<file path="src/rtl/sram_bist_pkg.sv">
// rtl/sram_bist_pkg.sv - shared types and constants for the SRAM BIST controller
package sram_bist_pkg;

    typedef enum logic [3:0] {
        IDLE,
        M0_W,
        M1_R,
        M1_W,
        M2_R,
        M2_W,
        M3_R,
        DRAIN,
        DONE
    } state_t;

    localparam logic [7:0] bg_pattern_default = 8'h55;

endpackage

</file>
<file path="src/rtl/sram_bist_if.sv">
// rtl/sram_bist_if.sv - SRAM pin bundle between BIST controller and memory macro
interface sram_bist_if #(
    parameter int addr_width = 4,
    parameter int word_width = 8
);
    logic [addr_width-1:0] sram_addr;
    logic [word_width-1:0] sram_din;
    logic                  sram_we;
    logic [word_width-1:0] sram_dout;

    modport master (output sram_addr, output sram_din, output sram_we, input sram_dout);
    modport slave  (input sram_addr, input sram_din, input sram_we, output sram_dout);
endinterface

</file>
<file path="src/rtl/sram_bist_addr_gen.sv">
// rtl/sram_bist_addr_gen.sv - up/down address counter with load-0/load-max and end flags
module sram_bist_addr_gen #(
    parameter int                    addr_width = 4,
    parameter logic [addr_width-1:0] max_addr   = '1
) (
    input  logic                  clk,
    input  logic                  rst_n,
    input  logic                  load0,
    input  logic                  loadmax,
    input  logic                  inc,
    input  logic                  dec,
    output logic [addr_width-1:0] addr,
    output logic                  at_max,
    output logic                  at_min
);

    // Address register; loads win over stepping so march boundaries never wrap
    always_ff @(posedge clk or negedge rst_n) begin
        if (!rst_n) begin
            addr <= '0;
        end else if (load0) begin
            addr <= '0;
        end else if (loadmax) begin
            addr <= max_addr;
        end else if (inc) begin
            addr <= addr + 1'b1;
        end else if (dec) begin
            addr <= addr - 1'b1;
        end
    end

    assign at_max = (addr == max_addr);
    assign at_min = (addr == '0);

endmodule

</file>
<file path="src/rtl/sram_bist.sv">
// rtl/sram_bist.sv - March C- style BIST controller for a synchronous SRAM
module sram_bist
    import sram_bist_pkg::*;
#(
    parameter int                    addr_width = 4,
    parameter int                    word_depth = 16,
    parameter int                    word_width = 8,
    parameter logic [word_width-1:0] bg_pattern = bg_pattern_default
) (
    input  logic                  clk,
    input  logic                  rst_n,
    input  logic                  start,
    output logic                  busy,
    output logic                  done,
    output logic                  pass,
    output logic [addr_width-1:0] fail_addr,
    output logic [word_width-1:0] fail_data,
    sram_bist_if.master           sram
);

    localparam logic [addr_width-1:0] addr_max = addr_width'(word_depth - 1);

    state_t                state;
    logic [addr_width-1:0] addr;
    logic                  at_max;
    logic                  at_min;
    logic                  ctr_load0;
    logic                  ctr_loadmax;
    logic                  ctr_inc;
    logic                  ctr_dec;
    logic [word_width-1:0] din_q;
    logic                  we_q;
    logic                  cmp_en;
    logic [addr_width-1:0] cmp_addr;
    logic                  cmp_now;
    logic [word_width-1:0] cmp_exp;
    logic [addr_width-1:0] cmp_a;
    logic                  mismatch;

    sram_bist_addr_gen #(
        .addr_width(addr_width),
        .max_addr  (addr_max)
    ) u_addr_gen (
        .clk    (clk),
        .rst_n  (rst_n),
        .load0  (ctr_load0),
        .loadmax(ctr_loadmax),
        .inc    (ctr_inc),
        .dec    (ctr_dec),
        .addr   (addr),
        .at_max (at_max),
        .at_min (at_min)
    );

    assign sram.sram_addr = addr;
    assign sram.sram_din  = din_q;
    assign sram.sram_we   = we_q;

    // Which word is being checked this edge: M1/M2 check the current address, M3 checks one read behind
    always_comb begin
        cmp_now = 1'b0;
        cmp_exp = bg_pattern;
        cmp_a   = addr;
        case (state)
            M1_W: cmp_now = 1'b1;
            M2_W: begin
                cmp_now = 1'b1;
                cmp_exp = ~bg_pattern;
            end
            M3_R, DRAIN: begin
                cmp_now = cmp_en;
                cmp_a   = cmp_addr;
            end
            default: ;
        endcase
        mismatch = cmp_now && (sram.sram_dout != cmp_exp);
    end

    // Address counter steering for each march element
    always_comb begin
        ctr_load0   = 1'b0;
        ctr_loadmax = 1'b0;
        ctr_inc     = 1'b0;
        ctr_dec     = 1'b0;
        case (state)
            IDLE, DONE: ctr_load0 = start;
            M0_W: begin
                ctr_load0 = at_max;
                ctr_inc   = !at_max;
            end
            M1_W: begin
                ctr_loadmax = !mismatch && at_max;
                ctr_inc     = !mismatch && !at_max;
            end
            M2_W: begin
                ctr_load0 = !mismatch && at_min;
                ctr_dec   = !mismatch && !at_min;
            end
            M3_R: ctr_inc = !mismatch && !at_max;
            default: ;
        endcase
    end

    // Sequencer with registered SRAM controls, status and first-failure latches
    always_ff @(posedge clk or negedge rst_n) begin
        if (!rst_n) begin
            state     <= IDLE;
            din_q     <= '0;
            we_q      <= 1'b1;
            busy      <= 1'b0;
            done      <= 1'b0;
            pass      <= 1'b0;
            fail_addr <= '0;
            fail_data <= '0;
            cmp_en    <= 1'b0;
            cmp_addr  <= '0;
        end else begin
            cmp_en <= 1'b0;
            if (mismatch) begin
                // First failure ends the run; controls fall back to read so nothing else is written
                state     <= DONE;
                we_q      <= 1'b1;
                busy      <= 1'b0;
                done      <= 1'b1;
                pass      <= 1'b0;
                fail_addr <= cmp_a;
                fail_data <= sram.sram_dout;
            end else begin
                case (state)
                    IDLE, DONE: begin
                        if (start) begin
                            state     <= M0_W;
                            busy      <= 1'b1;
                            done      <= 1'b0;
                            pass      <= 1'b0;
                            fail_addr <= '0;
                            fail_data <= '0;
                            we_q      <= 1'b0;
                            din_q     <= bg_pattern;
                        end
                    end
                    M0_W: begin
                        if (at_max) begin
                            state <= M1_R;
                            we_q  <= 1'b1;
                        end
                    end
                    M1_R: begin
                        state <= M1_W;
                        we_q  <= 1'b0;
                        din_q <= ~bg_pattern;
                    end
                    M1_W: begin
                        state <= at_max ? M2_R : M1_R;
                        we_q  <= 1'b1;
                    end
                    M2_R: begin
                        state <= M2_W;
                        we_q  <= 1'b0;
                        din_q <= bg_pattern;
                    end
                    M2_W: begin
                        state <= at_min ? M3_R : M2_R;
                        we_q  <= 1'b1;
                    end
                    M3_R: begin
                        cmp_en   <= 1'b1;
                        cmp_addr <= addr;
                        if (at_max) state <= DRAIN;
                    end
                    DRAIN: begin
                        state <= DONE;
                        busy  <= 1'b0;
                        done  <= 1'b1;
                        pass  <= 1'b1;
                    end
                    default: state <= IDLE;
                endcase
            end
        end
    end

endmodule
</file>
<file path="src/flat_wrapper.sv">
// flat-port wrapper written by rule: the top's interface ports become plain ports
module sram_bist_flat import sram_bist_pkg::*;
#(
    parameter int                    addr_width = 4,
    parameter int                    word_depth = 16,
    parameter int                    word_width = 8,
    parameter logic [word_width-1:0] bg_pattern = bg_pattern_default
)
  (clk, rst_n, start, busy, done, pass, fail_addr, fail_data, sram_sram_addr, sram_sram_din, sram_sram_we, sram_sram_dout);
  sram_bist_if #(.addr_width(addr_width), .word_width(word_width)) sram_i ();
  input  logic clk;
  input  logic rst_n;
  input  logic start;
  output logic busy;
  output logic done;
  output logic pass;
  output logic [addr_width-1:0] fail_addr;
  output logic [word_width-1:0] fail_data;
  output wire logic [$bits(sram_i.sram_addr)-1:0] sram_sram_addr;
  output wire logic [$bits(sram_i.sram_din)-1:0] sram_sram_din;
  output wire logic [$bits(sram_i.sram_we)-1:0] sram_sram_we;
  input wire logic [$bits(sram_i.sram_dout)-1:0] sram_sram_dout;
  assign sram_sram_addr = sram_i.sram_addr;
  assign sram_sram_din = sram_i.sram_din;
  assign sram_sram_we = sram_i.sram_we;
  assign sram_i.sram_dout = sram_sram_dout;
  sram_bist #(.addr_width(addr_width), .word_depth(word_depth), .word_width(word_width), .bg_pattern(bg_pattern)) u_core (.clk(clk), .rst_n(rst_n), .start(start), .busy(busy), .done(done), .pass(pass), .fail_addr(fail_addr), .fail_data(fail_data), .sram(sram_i));
endmodule
</file>
<file path="config.mk">
export PLATFORM = asap7
export DESIGN_NAME = sram_bist_flat
export DESIGN_NICKNAME = d
export VERILOG_FILES = /design/src/rtl/sram_bist_pkg.sv /design/src/rtl/sram_bist_if.sv /design/src/rtl/sram_bist_addr_gen.sv /design/src/rtl/sram_bist.sv /design/src/flat_wrapper.sv
export SDC_FILE = /design/constraint.sdc
export NUM_CORES = 1
export LEC_CHECK = 0
export BUFFER_PORTS_ARGS = -buffer_cell BUFx2_ASAP7_75t_R
export CAP_MARGIN = 20
export CORE_ASPECT_RATIO = 1.75
export CORE_MARGIN = 1
export CORE_UTILIZATION = 50
export CORNER = WC
export CTS_BUF_LIST = BUFx2_ASAP7_75t_R BUFx4_ASAP7_75t_R BUFx8_ASAP7_75t_R
export CTS_CLUSTER_DIAMETER = 50
export DETAILED_ROUTE_END_ITERATION = 16
export PLACE_DENSITY = 0.74
export RECOVER_POWER = 50
export SYNTH_ARGS = -nofsm -noshare
export SYNTH_HDL_FRONTEND = slang
export SYNTH_SLANG_ARGS = --single-unit
</file>
<file path="constraint.sdc">
# times in ps, capacitances in fF
create_clock -name clk -period 730 [get_ports clk]
set_clock_uncertainty 15 [all_clocks]
set_input_delay 0 -clock clk [delete_from_list [all_inputs] [get_ports clk]]
set_output_delay 0 -clock clk [all_outputs]
set_load 10 [all_outputs]
</file>
[Word-level counts from Yosys, hierarchy flattened]
Cells that the tools add are included.
Word-level totals
  register bits after elaboration: 37
  word-level logic and storage cells: 93
  output and inout port bits: 28
  bits of input ports: 11
Operators by class
  reductions and logical operators: 27
  muxes and demuxes: 38
  bitwise logic cells: 1
  $add $sub $neg: 2
  equality and inequality tests: 14
Operators by type and width (count)
  $mux 4: 12
  $mux 8: 5
  $pmux 4 s8: 1
  $pmux 8 s3: 1
  $eq 4x3->1 const B: 4
  $mux 1: 11
  $reduce_or 2->1: 5
  $reduce_and 3->1: 3
  $eq 4x2->1 const B: 2
  $eq 4x4->1 const B: 2
  $logic_not 4->1: 2
  $ne 8x8->1: 1
  $pmux 1 s2: 4
  $ne 3x1->1 const B: 2
  $reduce_and 2->1: 3
  $reduce_bool 3->1: 2
  $logic_and 1x1->1: 5
  $reduce_bool 5->1: 1
  $add 4x1->4 const B: 1
  $eq 4x1->1 const B: 1
  $pmux 1 s4: 1
  $reduce_bool 2->1: 2
  $reduce_bool 4->1: 1
  $sub 4x1->4 const B: 1
  other kinds (7): 9

[Logic depth before layout (Yosys ltp)]
Gate-level depths: netlist of run 1.
  word-level depth: 11
  depth in mapped cells: 12
  depth with buffers taken out: 10

[Modules after synthesis]
From an unflattened synthesis of run 1, not the netlist that was laid out.
Unflattened totals
  cell total of the unflattened synthesis: 227
  area total of the unflattened synthesis: 29.991 µm²
By module, submodules not included
  sram_bist: instances 1, area an instance 25.442 µm², cells each 190, sequential area each 10.235 µm²
  sram_bist_addr_gen: instances 1, area an instance 4.549 µm², cells each 37, sequential area each 1.516 µm²

[Least setup slack after synthesis of run 1]
Ideal clock, no wire load.
  kind: register to register
  from: register u_core.state[2]
  to: register u_core.u_addr_gen.addr[2]
  library setup time: 37.0 ps
  slack: 141.6 ps
  required time: 678.0 ps
  buffers on the path: 2
  stages on the path, launching flop included: 13
  period minus slack after synthesis: 588.4 ps
  data arrival time: 536.4 ps
  cells stage by stage: DFFASRHQNx1 > BUFx6f > INVx2 > AND4x2 > OA21x2 > OAI22x1 > AO21x1 > BUFx6f > FAx1 > OR3x1 > OA21x2 > AND3x1 > AO221x1
Between the ends
  longest elaborated chain between the ends: 10
  elaborated cells between the ends (all ways): 28
  classes of those cells: eq/ne (7); mux (9); reduce/logical (12)
RTL lines
  start, declared: line sram_bist.sv:23  | state_t state;
  start signal, assigned: line sram_bist.sv:154  | state <= at_max ? M2_R : M1_R;
  start signal, assigned: line sram_bist.sv:163  | state <= at_min ? M3_R : M2_R;
  $eq 4x3->1 (tied with other cells): line sram_bist.sv:64, sram_bist.sv:85
  $mux 8 (tied with other cells): line sram_bist.sv:64  | case (state)
  $ne 8x8->1 / $pmux 1 s2 (equally long branches): line sram_bist.sv:76, sram_bist.sv:64
  $logic_and 1x1->1: line sram_bist.sv:76  | mismatch = cmp_now && (sram.sram_dout != cmp_exp);
  $logic_not 1->1
  $logic_and 1x1->1: line sram_bist.sv:93, sram_bist.sv:99
  $pmux 1 s2: line sram_bist.sv:85  | case (state)
  $mux 4: line sram_bist_addr_gen.sv:25  | end else if (inc) begin
  $mux 4: line sram_bist_addr_gen.sv:23  | end else if (loadmax) begin
  $mux 4: line sram_bist_addr_gen.sv:21  | end else if (load0) begin
  end signal, assigned: line sram_bist_addr_gen.sv:24  | addr <= max_addr;
  end signal, assigned: line sram_bist_addr_gen.sv:26  | addr <= addr + 1'b1;
  end signal, assigned: line sram_bist_addr_gen.sv:28  | addr <= addr - 1'b1;
  end, declared: line sram_bist_addr_gen.sv:12  | output logic [addr_width-1:0] addr,
Parallel ways exist; a longest one is shown, timed or not.
A chain may end at the register's enable or synchronous reset.

[Worst setup path in the final report of run 1]
  from: register u_core.state[2]
  to: register u_core.fail_addr[2]
Between the ends
  longest elaborated chain between the ends: 6
  elaborated cells between the ends (all ways): 18
  classes of those cells: eq/ne (6); mux (4); reduce/logical (8)
RTL lines
  $eq 4x3->1 / $eq 4x2->1 (equally long branches): line sram_bist.sv:64
  $mux 8 (tied with other cells): line sram_bist.sv:64
  $ne 8x8->1 / $pmux 1 s2 (equally long branches): line sram_bist.sv:76, sram_bist.sv:64
  $logic_and 1x1->1: line sram_bist.sv:76
  $reduce_bool 2->1 (no source line)
  $reduce_and 2->1 (no source line)
  end signal, assigned: line sram_bist.sv:126  | fail_addr <= cmp_a;
  end, declared: line sram_bist.sv:16  | output logic [addr_width-1:0] fail_addr,
Parallel ways exist; a longest one is shown, timed or not.

==> results of run 1 <==
cell families (layout without fill, tap and decap cells):
kind of cell	count (synthesis)	in the layout	synth area share [%]
XOR/XNOR	1	1	0.650
flip-flops	31	31	43.7
AND/OR/NAND/NOR	48	48	16.2
buffers and inverters	58	119	12.2
adder cells (fa/ha/maj)	1	1	0.759
other	1	31	0.163
AO/OA/AOI/OAI	65	65	26.3
cell type report:
type / instances / area share (%)
repair buffers: 72 / 15.2
multi-input cells: 115 / 34.1
inverters: 39 / 4.97
clock buffers: 6 / 1.56
flip-flops and latches: 31 / 34.0
clock inverters: 2 / 0.379
tie cells: 31 / 3.92
well taps: 70 / 5.90
Yosys cell counts (all sizes together):
library cell,number,area share [%]
OAI22,2,1.1
OA211,7,3.0
NAND2,8,2.6
AND5,1,0.43
OR2,2,0.65
AO21,10,3.3
OAI21,18,7.8
XNOR2,1,0.65
DFFASRHQN,31,44
INV,39,6.4
AND3,11,3.6
OR4,2,0.76
FA,1,0.76
BUF,19,5.9
AO221,2,1.1
AO32,1,0.43
NOR2,3,0.98
AND4,5,2.0
AOI21,3,1.3
AND2,7,2.3
TIEHI,1,0.16
OR3,9,2.9
OA21,22,8.3
metal layers:
layer / vias up / global-route usage (%)
M1: 817 / -
M2: 1140 / 15.3
M3: 105 / 17.9
M4: 30 / 2.08
M5: 0 / 2.83
M6: 0 / 0
M7: - / 0
flip-flops by register name, indices dropped and copies added, names as in the netlist:
signal / cells
u_core.busy: 1
u_core.fail_addr: 4
u_core.cmp_en: 1
u_core.sram.sram_we: 1
u_core.pass: 1
u_core.state: 4
u_core.u_addr_gen.addr: 4
u_core.done: 1
u_core.sram.sram_din: 2
u_core.cmp_addr: 4
u_core.fail_data: 8
worst min-delay path by stage:
| stage | slack [ps] | cells after the start | to |
|---|---|---|---|
| floorplan | -58 | 0 | u_core.sram.sram_we$_DFFE_PN1P_ |
| global placement | 28 | 2 | u_core.fail_data[7]$_DFFE_PN0P_ |
| detailed placement | 28 | 2 | u_core.fail_data[1]$_DFFE_PN0P_ |
| CTS | 7 | 4 | u_core.u_addr_gen.addr[0]$_DFFE_PN0P_ |
| global route | 7 | 4 | u_core.u_addr_gen.addr[2]$_DFFE_PN0P_ |
| finish | -0.2 | 4 | u_core.u_addr_gen.addr[0]$_DFFE_PN0P_ |
critical path, stage by stage, from the launching register on:
cell and delay, ps:
DFFASRHQNx1 144, INVx2 31, AND4x2 67, AOI21x1 22
OAI22x1 26, BUFx2 126, INVx1 63, OR3x1 62
OAI21x1 14
stage by stage:
| step | worst slack, ps | cell area (µm²) | power (µW) | instances |
|---|---|---|---|---|
| after floorplan | 142 | 28.2 | 278 | 235 |
| after global placement | 135 | 31.9 | 300 | 330 |
| after detailed placement | 130 | 31.9 | 301 | 330 |
| after CTS | 126 | 34.6 | 335 | 366 |
| after global routing | 96.8 | 34.6 | 347 | 366 |
| final | 121 | 34.6 | 335 | 366 |
where the power goes:
group          switching, µW  total, µW  internal [µW]
logic                    138        227           89.0
clock network           14.1       24.0           9.82
registers               16.2       83.6           67.3
total                    168        335            166
==> load_flow_metrics.sql, run 1 <==
INSERT INTO impl_metrics (metric_group, metric, value, unit) VALUES
('outcome', 'outcome', 'finished, violations left', ''),
('outcome', 'failed_checks', 'negative hold slack', ''),
('sta', 'worst-slew-pin-transition', '240', 'ps'),
('cts', 'h-tree-depth', '2', ''),
('sta', 'final_hold_violations', '1', ''),
('finish', 'diodes', '0', ''),
('setup_path', 'crit_start', 'u_core.state[2]$_DFFE_PN0P_', ''),
('yosys', 'post_synth_num_cell_types', '27', ''),
('sta', 'grt_setup_unrepaired', 'false', ''),
('setup_path', 'timing.critical_path.to_type', 'register', ''),
('sta', 'finalMaxSlewViolations', '0', ''),
('global_routing', 'first_global_vias', '1996', ''),
('finish', 'multiInputGateArea', '11.8', 'µm²'),
('setup_path', 'critical_path.endpoint', 'u_core.fail_addr[2]$_DFFE_PN0P_', ''),
('cts', 'post-cts-setup-buffer-count', '0', ''),
('global_routing', 'grt_pass1_wl', '922', 'µm'),
('floorplan', 'core_area', '52.1', 'µm²'),
('setup_path', 'crit_path_max_fo', '36', ''),
('setup_path', 'r2r_setup_slack', '121', 'ps'),
('floorplan', 'io_pins', '39', ''),
('yosys', 'synth.yosys.seq_area_share', '43.7', '%'),
('detailed_routing', 'top_layer_used', 'M5', ''),
('finish', 'final_net_count', '307', ''),
('detailed_routing', 'drc', '0', ''),
('floorplan', 'num_rows', '35', ''),
('floorplan', 'start_util', '51.7', '%'),
('detailed_routing', 'viasPerCell', '5.72', ''),
('finish', 'finalCoreUtilization', '66.5', '%'),
('floorplan', 'design.die.area', '88.3', 'µm²'),
('flow_run', 'cap_violations', '0', ''),
('setup_path', 'critical_path_required', '763', 'ps'),
('detailed_routing', 'drt_iter0_markers', '50', ''),
('detailed_routing', 'wirelength_m2', '172', 'µm'),
('placement', 'dp_hpwl', '389', 'µm'),
('sta', 'slew_headroom', '25.1', '%'),
('sta', 'final_min_period_over_clock_period', '83.5', '%'),
('detailed_routing', 'dr_total_vias', '2092', ''),
('cts', 'clock_path_buffers', '2', ''),
('sta', 'setup_violations', '0', ''),
('pwr', 'ir_worst_vdd', '4.51', 'mV'),
('pwr', 'leakage', '0.330', 'µW'),
('cts', 'clock-root-buffer', 'BUFx2', ''),
('cts', 'clkLatencyLatePin', '76', 'ps'),
('sta', 'max_clock_freq', '1640', 'MHz'),
('finish', 'most-common-layout-cells', 'BUFx2 (77), INVx1 (38), DFFASRHQNx1 (31), TIEHIx1 (31), OA21x2 (22)', ''),
('detailed_routing', 'wire_per_inst', '1.47', 'µm'),
('sta', 'finalWorstPathRequiredPeriod', '609', 'ps'),
('setup_path', 'reg_to_reg_startpoint', 'u_core.state[2]$_DFFE_PN0P_', ''),
('detailed_routing', 'm4RoutedLength', '37', 'µm'),
('floorplan', 'die_h', '11.7', 'µm'),
('cts', 'ctsHoldBuffers', '28', ''),
('global_routing', 'grt_overflow_total', '0', ''),
('cts', 'clock_transition_at_path_regs', '50', 'ps'),
('global_routing', 'grt_usage', '7.91', '%'),
('pwr', 'power_density', '9670', 'nW/µm²'),
('detailed_routing', 'wl', '539', 'µm'),
('yosys', 'yosys_register_bits', '31', ''),
('finish', 'layout-area-overhead-vs-synth', '28.6', '%'),
('finish', 'final.fill_count', '286', ''),
('finish', 'seq_area', '11.8', 'µm²'),
('detailed_routing', 'first_pass_iters', '2', ''),
('finish', 'commonest_non_fill_non_tap_cell_in_the_layout', 'BUFx2', ''),
('cts', 'cts_made_buffers', '5', ''),
('cts', 'clock_sinks', '31', ''),
('setup_path', 'timing.critical_path.from_type', 'register', ''),
('yosys', 'synthCells', '205', ''),
('setup_path', 'timing.rr.end', 'u_core.fail_addr[2]$_DFFE_PN0P_', ''),
('detailed_routing', 'dr_wl_m3', '305', 'µm'),
('setup_path', 'worstPathArrival', '642', 'ps'),
('floorplan', 'die_width', '7.54', 'µm'),
('finish', 'fraction_of_final_layout_cells_sized_beyond_drive_strength_1', '40.5', '%'),
('cts', 'clock_tree_from_tritoncts', 'done', ''),
('setup_path', 'cell_count_of_the_worst_reg_to_reg_path', '8', ''),
('setup_path', 'timing.setup.critical_path_class', 'reg2reg', ''),
('sta', 'tns', '0', 'ps'),
('yosys', 'synth_warnings', '1', ''),
('yosys', 'synth_area_per_cell', '0.131', 'µm²'),
('sta', 'hold_ws', '-0.181', 'ps'),
('placement', 'routabilityCongestion', '0.481', ''),
('placement', 'place.port_buffers', '38', ''),
('detailed_routing', 'final_antenna_net_count', '0', ''),
('worst_hold_path', 'worst_hold_path_type', 'in2async', ''),
('cts', 'cts_resized', '0', ''),
('global_routing', 'largest_net_degree_at_the_start_of_global_routing', '37', ''),
('yosys', 'synth.cell_area', '26.9', 'µm²');
Power figures use the tool's default switching activity.
==> run 2, diff against run 1 <==
==> constraint.sdc (replaced) <==
# times in ps, capacitances in fF
create_clock -name clk -period 610 [get_ports clk]
set_clock_uncertainty 15 [all_clocks]
set_input_delay 0 -clock clk [delete_from_list [all_inputs] [get_ports clk]]
set_output_delay 0 -clock clk [all_outputs]
set_load 10 [all_outputs]
==> run 2 against run 1 <==
The run now ends clean. Cell count increased by 1.1%. Sequential power increased by 14%. Sequential share of layout area is 0.31 points lower. Non-clock buffer count rose by 4. Count of clock-buffer cells in the layout did not move. Final area is 0.93% higher. First-iteration DRC count fell by 2.0%. Critical path depth increased by 1. Critical path type unchanged.
==> load_flow_metrics.sql, run 2 (same netlist as run 1, synthesis figures left out) <==
INSERT INTO impl_metrics (metric_group, metric, value, unit) VALUES
('floorplan', 'die_h', '11.7', 'µm'),
('finish', 'layout-area-overhead-vs-synth', '29.8', '%'),
('setup_path', 'critical_path.cell_chain', 'AND4x2 -> OA21x2 -> OAI22x1 -> AO21x1 -> FAx1 -> OR3x1 -> OA21x2 -> AND3x1 -> AO221x1', ''),
('setup_path', 'r2r_setup_slack', '34', 'ps'),
('floorplan', 'design.die.area', '88.3', 'µm²'),
('global_routing', 'grt_usage', '7.90', '%'),
('pwr', 'power.internal', '200', 'µW'),
('pwr', 'power_density', '11500', 'nW/µm²'),
('global_routing', 'grt_overflow_total', '0', ''),
('placement', 'place_area', '32.2', 'µm²'),
('global_routing', 'first_global_vias', '2035', ''),
('pwr', 'power_frac_clock', '6.9', '%'),
('detailed_routing', 'drc', '0', ''),
('finish', 'commonest_non_fill_non_tap_cell_in_the_layout', 'BUFx2', ''),
('floorplan', 'io_pins', '39', ''),
('detailed_routing', 'dr_total_vias', '2072', ''),
('cts', 'clock_tree_from_tritoncts', 'done', ''),
('sta', 'max_clock_freq', '1740', 'MHz'),
('finish', 'max_flop_register', 'u_core.fail_data', ''),
('pwr', 'share_seq_of_total_power', '23.8', '%'),
('finish', 'stdcell_area', '34.9', 'µm²'),
('detailed_routing', 'final_antenna_net_count', '0', ''),
('placement', 'dpl_worst_slack', '42.3', 'ps'),
('setup_path', 'critPathMaxStageDelay', '138', 'ps'),
('pwr', 'leakage', '0.336', 'µW'),
('finish', 'final.fill_count', '292', ''),
('placement', 'routabilityCongestion', '0.492', ''),
('global_routing', 'grt_pass1_wl', '915', 'µm'),
('pwr', 'switchingPower', '202', 'µW'),
('sta', 'tns', '0', 'ps'),
('flow_run', 'cap_violations', '0', ''),
('floorplan', 'num_rows', '35', ''),
('sta', 'setup_violations', '0', ''),
('finish', 'seq_area', '11.8', 'µm²'),
('cts', 'clock-root-buffer', 'BUFx2', ''),
('setup_path', 'path_buf_inv', '0', ''),
('setup_path', 'worstPathArrival', '614', 'ps'),
('sta', 'final_hold_violations', '0', ''),
('cts', 'cts_made_buffers', '5', ''),
('detailed_routing', 'top_layer_used', 'M5', ''),
('detailed_routing', 'wl', '533', 'µm'),
('sta', 'finalMaxSlewViolations', '0', ''),
('floorplan', 'die_width', '7.54', 'µm'),
('sta', 'final_min_period_over_clock_period', '94.5', '%'),
('pwr', 'power.switching_fraction', '50.1', '%'),
('pwr', 'ir_worst_vdd', '6.26', 'mV'),
('finish', 'diodes', '0', ''),
('sta', 'worst-slew-pin-transition', '207', 'ps'),
('sta', 'grt_setup_unrepaired', 'false', ''),
('detailed_routing', 'drt_iter0_markers', '49', ''),
('global_routing', 'largest_net_degree_at_the_start_of_global_routing', '37', ''),
('finish', 'number_of_flip_flops_under_the_largest_register_name', '8', ''),
('outcome', 'outcome', 'completed', ''),
('setup_path', 'crit_start', 'u_core.state[1]$_DFFE_PN0P_', ''),
('finish', 'final_net_count', '311', ''),
('worst_hold_path', 'worst_hold_path_type', 'in2async', ''),
('placement', 'dp_hpwl', '380', 'µm'),
('setup_path', 'crit_path_max_fo', '9', ''),
('setup_path', 'critical_path_required', '648', 'ps'),
('detailed_routing', 'first_pass_iters', '2', ''),
('floorplan', 'core_area', '52.1', 'µm²'),
('floorplan', 'start_util', '51.7', '%'),
('cts', 'clkLatencyLatePin', '75', 'ps'),
('setup_path', 'cell_repeated_most_along_the_worst_path', 'OA21x2', ''),
('setup_path', 'timing.critical_path.to_type', 'register', ''),
('setup_path', 'timing.critical_path.slowest_stage_cell', 'DFFASRHQNx1', ''),
('placement', 'place.port_buffers', '38', ''),
('pwr', 'power.total', '402', 'µW'),
('detailed_routing', 'dr_wl_m3', '307', 'µm'),
('detailed_routing', 'viasPerCell', '5.60', ''),
('detailed_routing', 'm4RoutedLength', '37', 'µm'),
('setup_path', 'crit_path_leading_delay_family', 'compound AO/OA/AOI/OAI gates', ''),
('cts', 'h-tree-depth', '2', ''),
('detailed_routing', 'wire_per_inst', '1.44', 'µm'),
('finish', 'multiInputGateArea', '11.8', 'µm²'),
('cts', 'clock_transition_at_path_regs', '46', 'ps'),
('finish', 'most-common-layout-cells', 'BUFx2 (79), INVx1 (38), DFFASRHQNx1 (31), TIEHIx1 (31), OA21x2 (22)', ''),
('sta', 'hold_ws', '11.2', 'ps'),
('sta', 'finalWorstPathRequiredPeriod', '576', 'ps'),
('setup_path', 'timing.setup.critical_path_class', 'reg2reg', ''),
('pwr', 'comb_power_share', '69.4', '%'),
('cts', 'post-cts-setup-buffer-count', '0', ''),
('detailed_routing', 'wirelength_m2', '160', 'µm'),
('setup_path', 'reg_to_reg_startpoint', 'u_core.state[1]$_DFFE_PN0P_', ''),
('setup_path', 'timing.critical_path.from_type', 'register', ''),
('finish', 'fraction_of_final_layout_cells_sized_beyond_drive_strength_1', '41.3', '%'),
('cts', 'clock_sinks', '31', ''),
('cts', 'clock_path_buffers', '2', ''),
('sta', 'fin_ws', '33.8', 'ps'),
('sta', 'slew_headroom', '35.5', '%');
run 2: changes by cell type in the layout (fill, tap and decap cells not counted), sizes merged:
cell,change
BUF,+4
run 2: worst register-to-register path, stage delays in order, from the launching register on:
cell and delay [ps]:
DFFASRHQNx1 138, AND4x2 80, OA21x2 39, OAI22x1 20, AO21x1 56, FAx1 69, OR3x1 40, OA21x2 32
AND3x1 35, AO221x1 32
run 2: layout make-up:
cell class / count / share of cell area (%)
inverter: 39 / 4.93
multi-input combinational: 115 / 33.8
sequential: 31 / 33.7
clock inverter: 2 / 0.376
tie: 31 / 3.88
timing repair buffer: 76 / 15.9
tap: 70 / 5.85
clock buffer: 6 / 1.54
run 2: worst paths after layout:
kind | cells past startpoint | to
max in group asynchronous | 4 | u_core.sram.sram_we$_DFFE_PN1P_
hold reg to reg | 1 | u_core.done$_DFFE_PN0P_
hold / removal | 4 | u_core.u_addr_gen.addr[0]$_DFFE_PN0P_
setup reg to reg | 9 | u_core.u_addr_gen.addr[2]$_DFFE_PN0P_
min in group clk | 4 | u_core.done$_DFFE_PN0P_
setup / recovery | 9 | u_core.u_addr_gen.addr[2]$_DFFE_PN0P_
run 2: timing repair:
item | CTS | global route
gates resized for setup | 0 | 0
hold endpoints to repair | 41 | 0
hold buffers | 28 | 0
run 2: metal layers:
layer | global-route usage, % | up-vias
M1 | - | 825
M2 | 14.4 | 1120
M3 | 18.3 | 99
M4 | 2.13 | 28
M5 | 3.30 | 0
M6 | 0 | 0
M7 | 0 | -
run 2: power groups by stage:
stage | clock network [µW] | registers (µW) | logic [µW]
global placement | 0 | 96.7 | 264
CTS | 28.1 | 95.8 | 278
detailed placement | 0 | 97.2 | 265
floorplan | 0 | 98.8 | 233
global route | 29.3 | 97.2 | 289
finish | 27.6 | 95.6 | 279
run 2: metrics by stage:
| stage | util [%] | std cells |
|---|---|---|
| 2_1_floorplan | - | 235 |
| 3_3_place_gp | 61.9 | 334 |
| 3_5_place_dp | 61.9 | 334 |
| 4_1_cts | 67.1 | 370 |
| 5_1_grt | 67.1 | 370 |
| 6_report | 67.1 | 370 |
==> run 3, diff against run 2 <==
--- a/config.mk
+++ b/config.mk
@@ -6,7 +6,7 @@
 export NUM_CORES = 1
 export LEC_CHECK = 0
 export BUFFER_PORTS_ARGS = -buffer_cell BUFx2_ASAP7_75t_R
-export CAP_MARGIN = 20
+export CAP_MARGIN = 10
 export CORE_ASPECT_RATIO = 1.75
 export CORE_MARGIN = 1
 export CORE_UTILIZATION = 50
==> constraint.sdc (replaced) <==
# times in ps, capacitances in fF
create_clock -name clk -period 610 [get_ports clk]
set_clock_uncertainty 15 [all_clocks]
set_input_delay 122 -clock clk [delete_from_list [all_inputs] [get_ports clk]]
set_output_delay 122 -clock clk [all_outputs]
set_load 10 [all_outputs]
==> run 3 against run 2 <==
Sequential power is essentially flat. Core utilization is 3.8 points lower. Count of clock-buffer cells in the layout unchanged. Maximum frequency is 1.1% higher. Die area stayed put. Global-route usage shrank 1.0 points. Worst setup slack better by 6.5 ps. First-iteration DRC count grew 6.1%. Register-to-register slack better by 6 ps. Critical endpoint unchanged. Largest power group unchanged. Highest routed layer unchanged.
==> load_flow_metrics.sql, run 3 (same netlist as run 1, synthesis figures left out) <==
INSERT INTO impl_metrics (metric_group, metric, value, unit) VALUES
('sta', 'final_min_period_over_clock_period', '93.4', '%'),
('detailed_routing', 'drt_iter0_markers', '52', ''),
('setup_path', 'timing.rr.end', 'u_core.u_addr_gen.addr[2]$_DFFE_PN0P_', ''),
('placement', 'place.port_buffers', '38', ''),
('cts', 'h-tree-depth', '2', ''),
('cts', 'clock_tree_from_tritoncts', 'done', ''),
('finish', 'final_net_count', '284', ''),
('setup_path', 'cell_count_of_the_worst_reg_to_reg_path', '10', ''),
('pwr', 'share_seq_of_total_power', '24.6', '%'),
('sta', 'max_clock_freq', '1760', 'MHz'),
('setup_path', 'critical_path.cell_chain', 'BUFx2 -> AND2x2 -> AND3x1 -> AND2x2 -> AO21x1 -> FAx1 -> OR3x1 -> OA21x2 -> AND3x1 -> AO221x1', ''),
('setup_path', 'critical_path_required', '648', 'ps'),
('cts', 'cts_resized', '0', ''),
('sta', 'tns', '0', 'ps'),
('floorplan', 'start_util', '51.7', '%'),
('sta', 'finalMaxSlewViolations', '0', ''),
('finish', 'multiInputGateArea', '11.8', 'µm²'),
('cts', 'clock_transition_at_path_regs', '45', 'ps'),
('setup_path', 'r2r_setup_slack', '40', 'ps'),
('finish', 'diodes', '0', ''),
('detailed_routing', 'viasPerCell', '5.74', ''),
('flow_run', 'cap_violations', '0', ''),
('outcome', 'outcome', 'completed', ''),
('sta', 'finalWorstPathRequiredPeriod', '570', 'ps'),
('finish', 'layout-area-overhead-vs-synth', '22.4', '%'),
('cts', 'clkLatencyLatePin', '75', 'ps'),
('detailed_routing', 'dr_total_vias', '1969', ''),
('pwr', 'leakage', '0.309', 'µW'),
('global_routing', 'first_global_vias', '1831', ''),
('sta', 'worst-slew-pin-transition', '211', 'ps'),
('cts', 'post-cts-setup-buffer-count', '0', ''),
('finish', 'max_flop_register', 'u_core.fail_data', ''),
('setup_path', 'critPathMaxStageDelay', '106', 'ps'),
('floorplan', 'io_pins', '39', ''),
('floorplan', 'design.die.area', '88.3', 'µm²'),
('global_routing', 'largest_net_degree_at_the_start_of_global_routing', '37', ''),
('floorplan', 'die_width', '7.54', 'µm'),
('sta', 'fin_ws', '40.3', 'ps'),
('finish', 'finalCoreUtilization', '63.3', '%'),
('cts', 'cts_made_buffers', '5', ''),
('finish', 'commonest_non_fill_non_tap_cell_in_the_layout', 'BUFx2', ''),
('pwr', 'ir_worst_vdd', '5.66', 'mV'),
('cts', 'ctsHoldBuffers', '0', ''),
('pwr', 'comb_power_share', '68.3', '%'),
('sta', 'final_hold_violations', '0', ''),
('detailed_routing', 'final_antenna_net_count', '0', ''),
('setup_path', 'timing.setup.critical_path_class', 'reg2reg', ''),
('global_routing', 'grt_usage', '6.87', '%'),
('setup_path', 'timing.critical_path.slowest_stage_cell', 'DFFASRHQNx1', ''),
('pwr', 'power_frac_clock', '7.1', '%'),
('finish', 'fraction_of_final_layout_cells_sized_beyond_drive_strength_1', '35.5', '%'),
('global_routing', 'grt_overflow_total', '0', ''),
('worst_hold_path', 'worst_hold_path_type', 'in2async', ''),
('finish', 'seq_area', '11.8', 'µm²'),
('floorplan', 'num_rows', '35', ''),
('pwr', 'power.internal', '191', 'µW'),
('cts', 'clock_sinks', '31', ''),
('placement', 'dp_hpwl', '367', 'µm'),
('detailed_routing', 'wire_per_inst', '1.39', 'µm'),
('placement', 'routabilityCongestion', '0.480', ''),
('floorplan', 'die_h', '11.7', 'µm'),
('finish', 'final.fill_count', '304', ''),
('setup_path', 'timing.critical_path.to_type', 'register', ''),
('cts', 'clock-root-buffer', 'BUFx2', ''),
('global_routing', 'grt_pass1_wl', '803', 'µm'),
('sta', 'grt_setup_unrepaired', 'false', ''),
('cts', 'clock_path_buffers', '2', ''),
('detailed_routing', 'first_pass_iters', '2', ''),
('setup_path', 'reg_to_reg_startpoint', 'u_core.state[2]$_DFFE_PN0P_', ''),
('finish', 'number_of_flip_flops_under_the_largest_register_name', '8', ''),
('setup_path', 'worstPathArrival', '608', 'ps'),
('floorplan', 'core_area', '52.1', 'µm²'),
('setup_path', 'crit_path_max_fo', '8', ''),
('sta', 'setup_violations', '0', ''),
('detailed_routing', 'drc', '0', ''),
('pwr', 'power.switching_fraction', '50.8', '%'),
('detailed_routing', 'wl', '477', 'µm'),
('setup_path', 'timing.critical_path.from_type', 'register', ''),
('sta', 'slew_headroom', '34.1', '%'),
('finish', 'most-common-layout-cells', 'BUFx2 (53), INVx1 (38), DFFASRHQNx1 (31), TIEHIx1 (31), OA21x2 (22)', ''),
('pwr', 'power_density', '11800', 'nW/µm²'),
('pwr', 'switchingPower', '197', 'µW'),
('placement', 'dpl_worst_slack', '34.3', 'ps');
## run 3: changes by cell type in the layout (fill, tap and decap cells not counted)
cell,change
BUFx2,-26
BUFx3,-1
## run 3: per-stage QoR
stage	instance area, µm²	hold WS, ps	instances	power, µW
floorplan	28.2	64.2	235	332
global placement	32.3	67.7	335	361
detailed placement	32.3	68.5	335	362
CTS	32.9	59.5	343	389
global route	32.9	55.0	343	402
finish	32.9	59.6	343	388
## run 3: worst max-delay path, delay by kind of cell, from the launching register on
family          cells  cell delay, ps
compound gates      3             116
fa+ha+maj           1              67
buf+inv             1              55
flops               1             106
simple gates        5             188
## run 3: layer usage
layer / up-vias / GRT usage [%] / share of wire [%] / wire length [µm]
M1: 772 / - / - / -
M2: 1084 / 12.5 / 32 / 153
M3: 86 / 15.5 / 55 / 263
M4: 27 / 1.90 / 6.5 / 31
M5: 0 / 3.34 / 6.1 / 29
M6: 0 / 0 / 0 / 0
M7: - / 0 / 0 / 0
## run 3: power by group through the flow
stage	Sequential, µW	Combinational (µW)	Clock [µW]
floorplan	98.8	233	0
global placement	96.9	264	0
detailed placement	97.3	265	0
CTS	95.8	265	28.0
global route	97.5	275	29.6
finish	95.6	265	27.5
## run 3: worst max path at each step
stage,slack [ps],cells after the start,to,start
detailed placement,34,11,u_core.u_addr_gen.addr[2]$_DFFE_PN0P_,sram_sram_dout[5]
global placement,36,11,u_core.u_addr_gen.addr[2]$_DFFE_PN0P_,sram_sram_dout[5]
global route,23,10,u_core.u_addr_gen.addr[2]$_DFFE_PN0P_,u_core.state[2]$_DFFE_PN0P_
finish,40,10,u_core.u_addr_gen.addr[2]$_DFFE_PN0P_,u_core.state[2]$_DFFE_PN0P_
CTS,44,10,u_core.u_addr_gen.addr[2]$_DFFE_PN0P_,u_core.state[2]$_DFFE_PN0P_
floorplan,22,12,u_core.u_addr_gen.addr[2]$_DFFE_PN0P_,u_core.state[2]$_DFFE_PN0P_
## run 3: final cells by class
class | instances | share of cell area (%)
Tap cell | 70 | 6.20
Sequential cell | 31 | 35.7
Clock buffer | 6 | 1.64
Clock inverter | 2 | 0.398
Multi-Input combinational cell | 115 | 35.9
Timing Repair Buffer | 49 | 10.9
Inverter | 39 | 5.22
Tie cell | 31 | 4.12
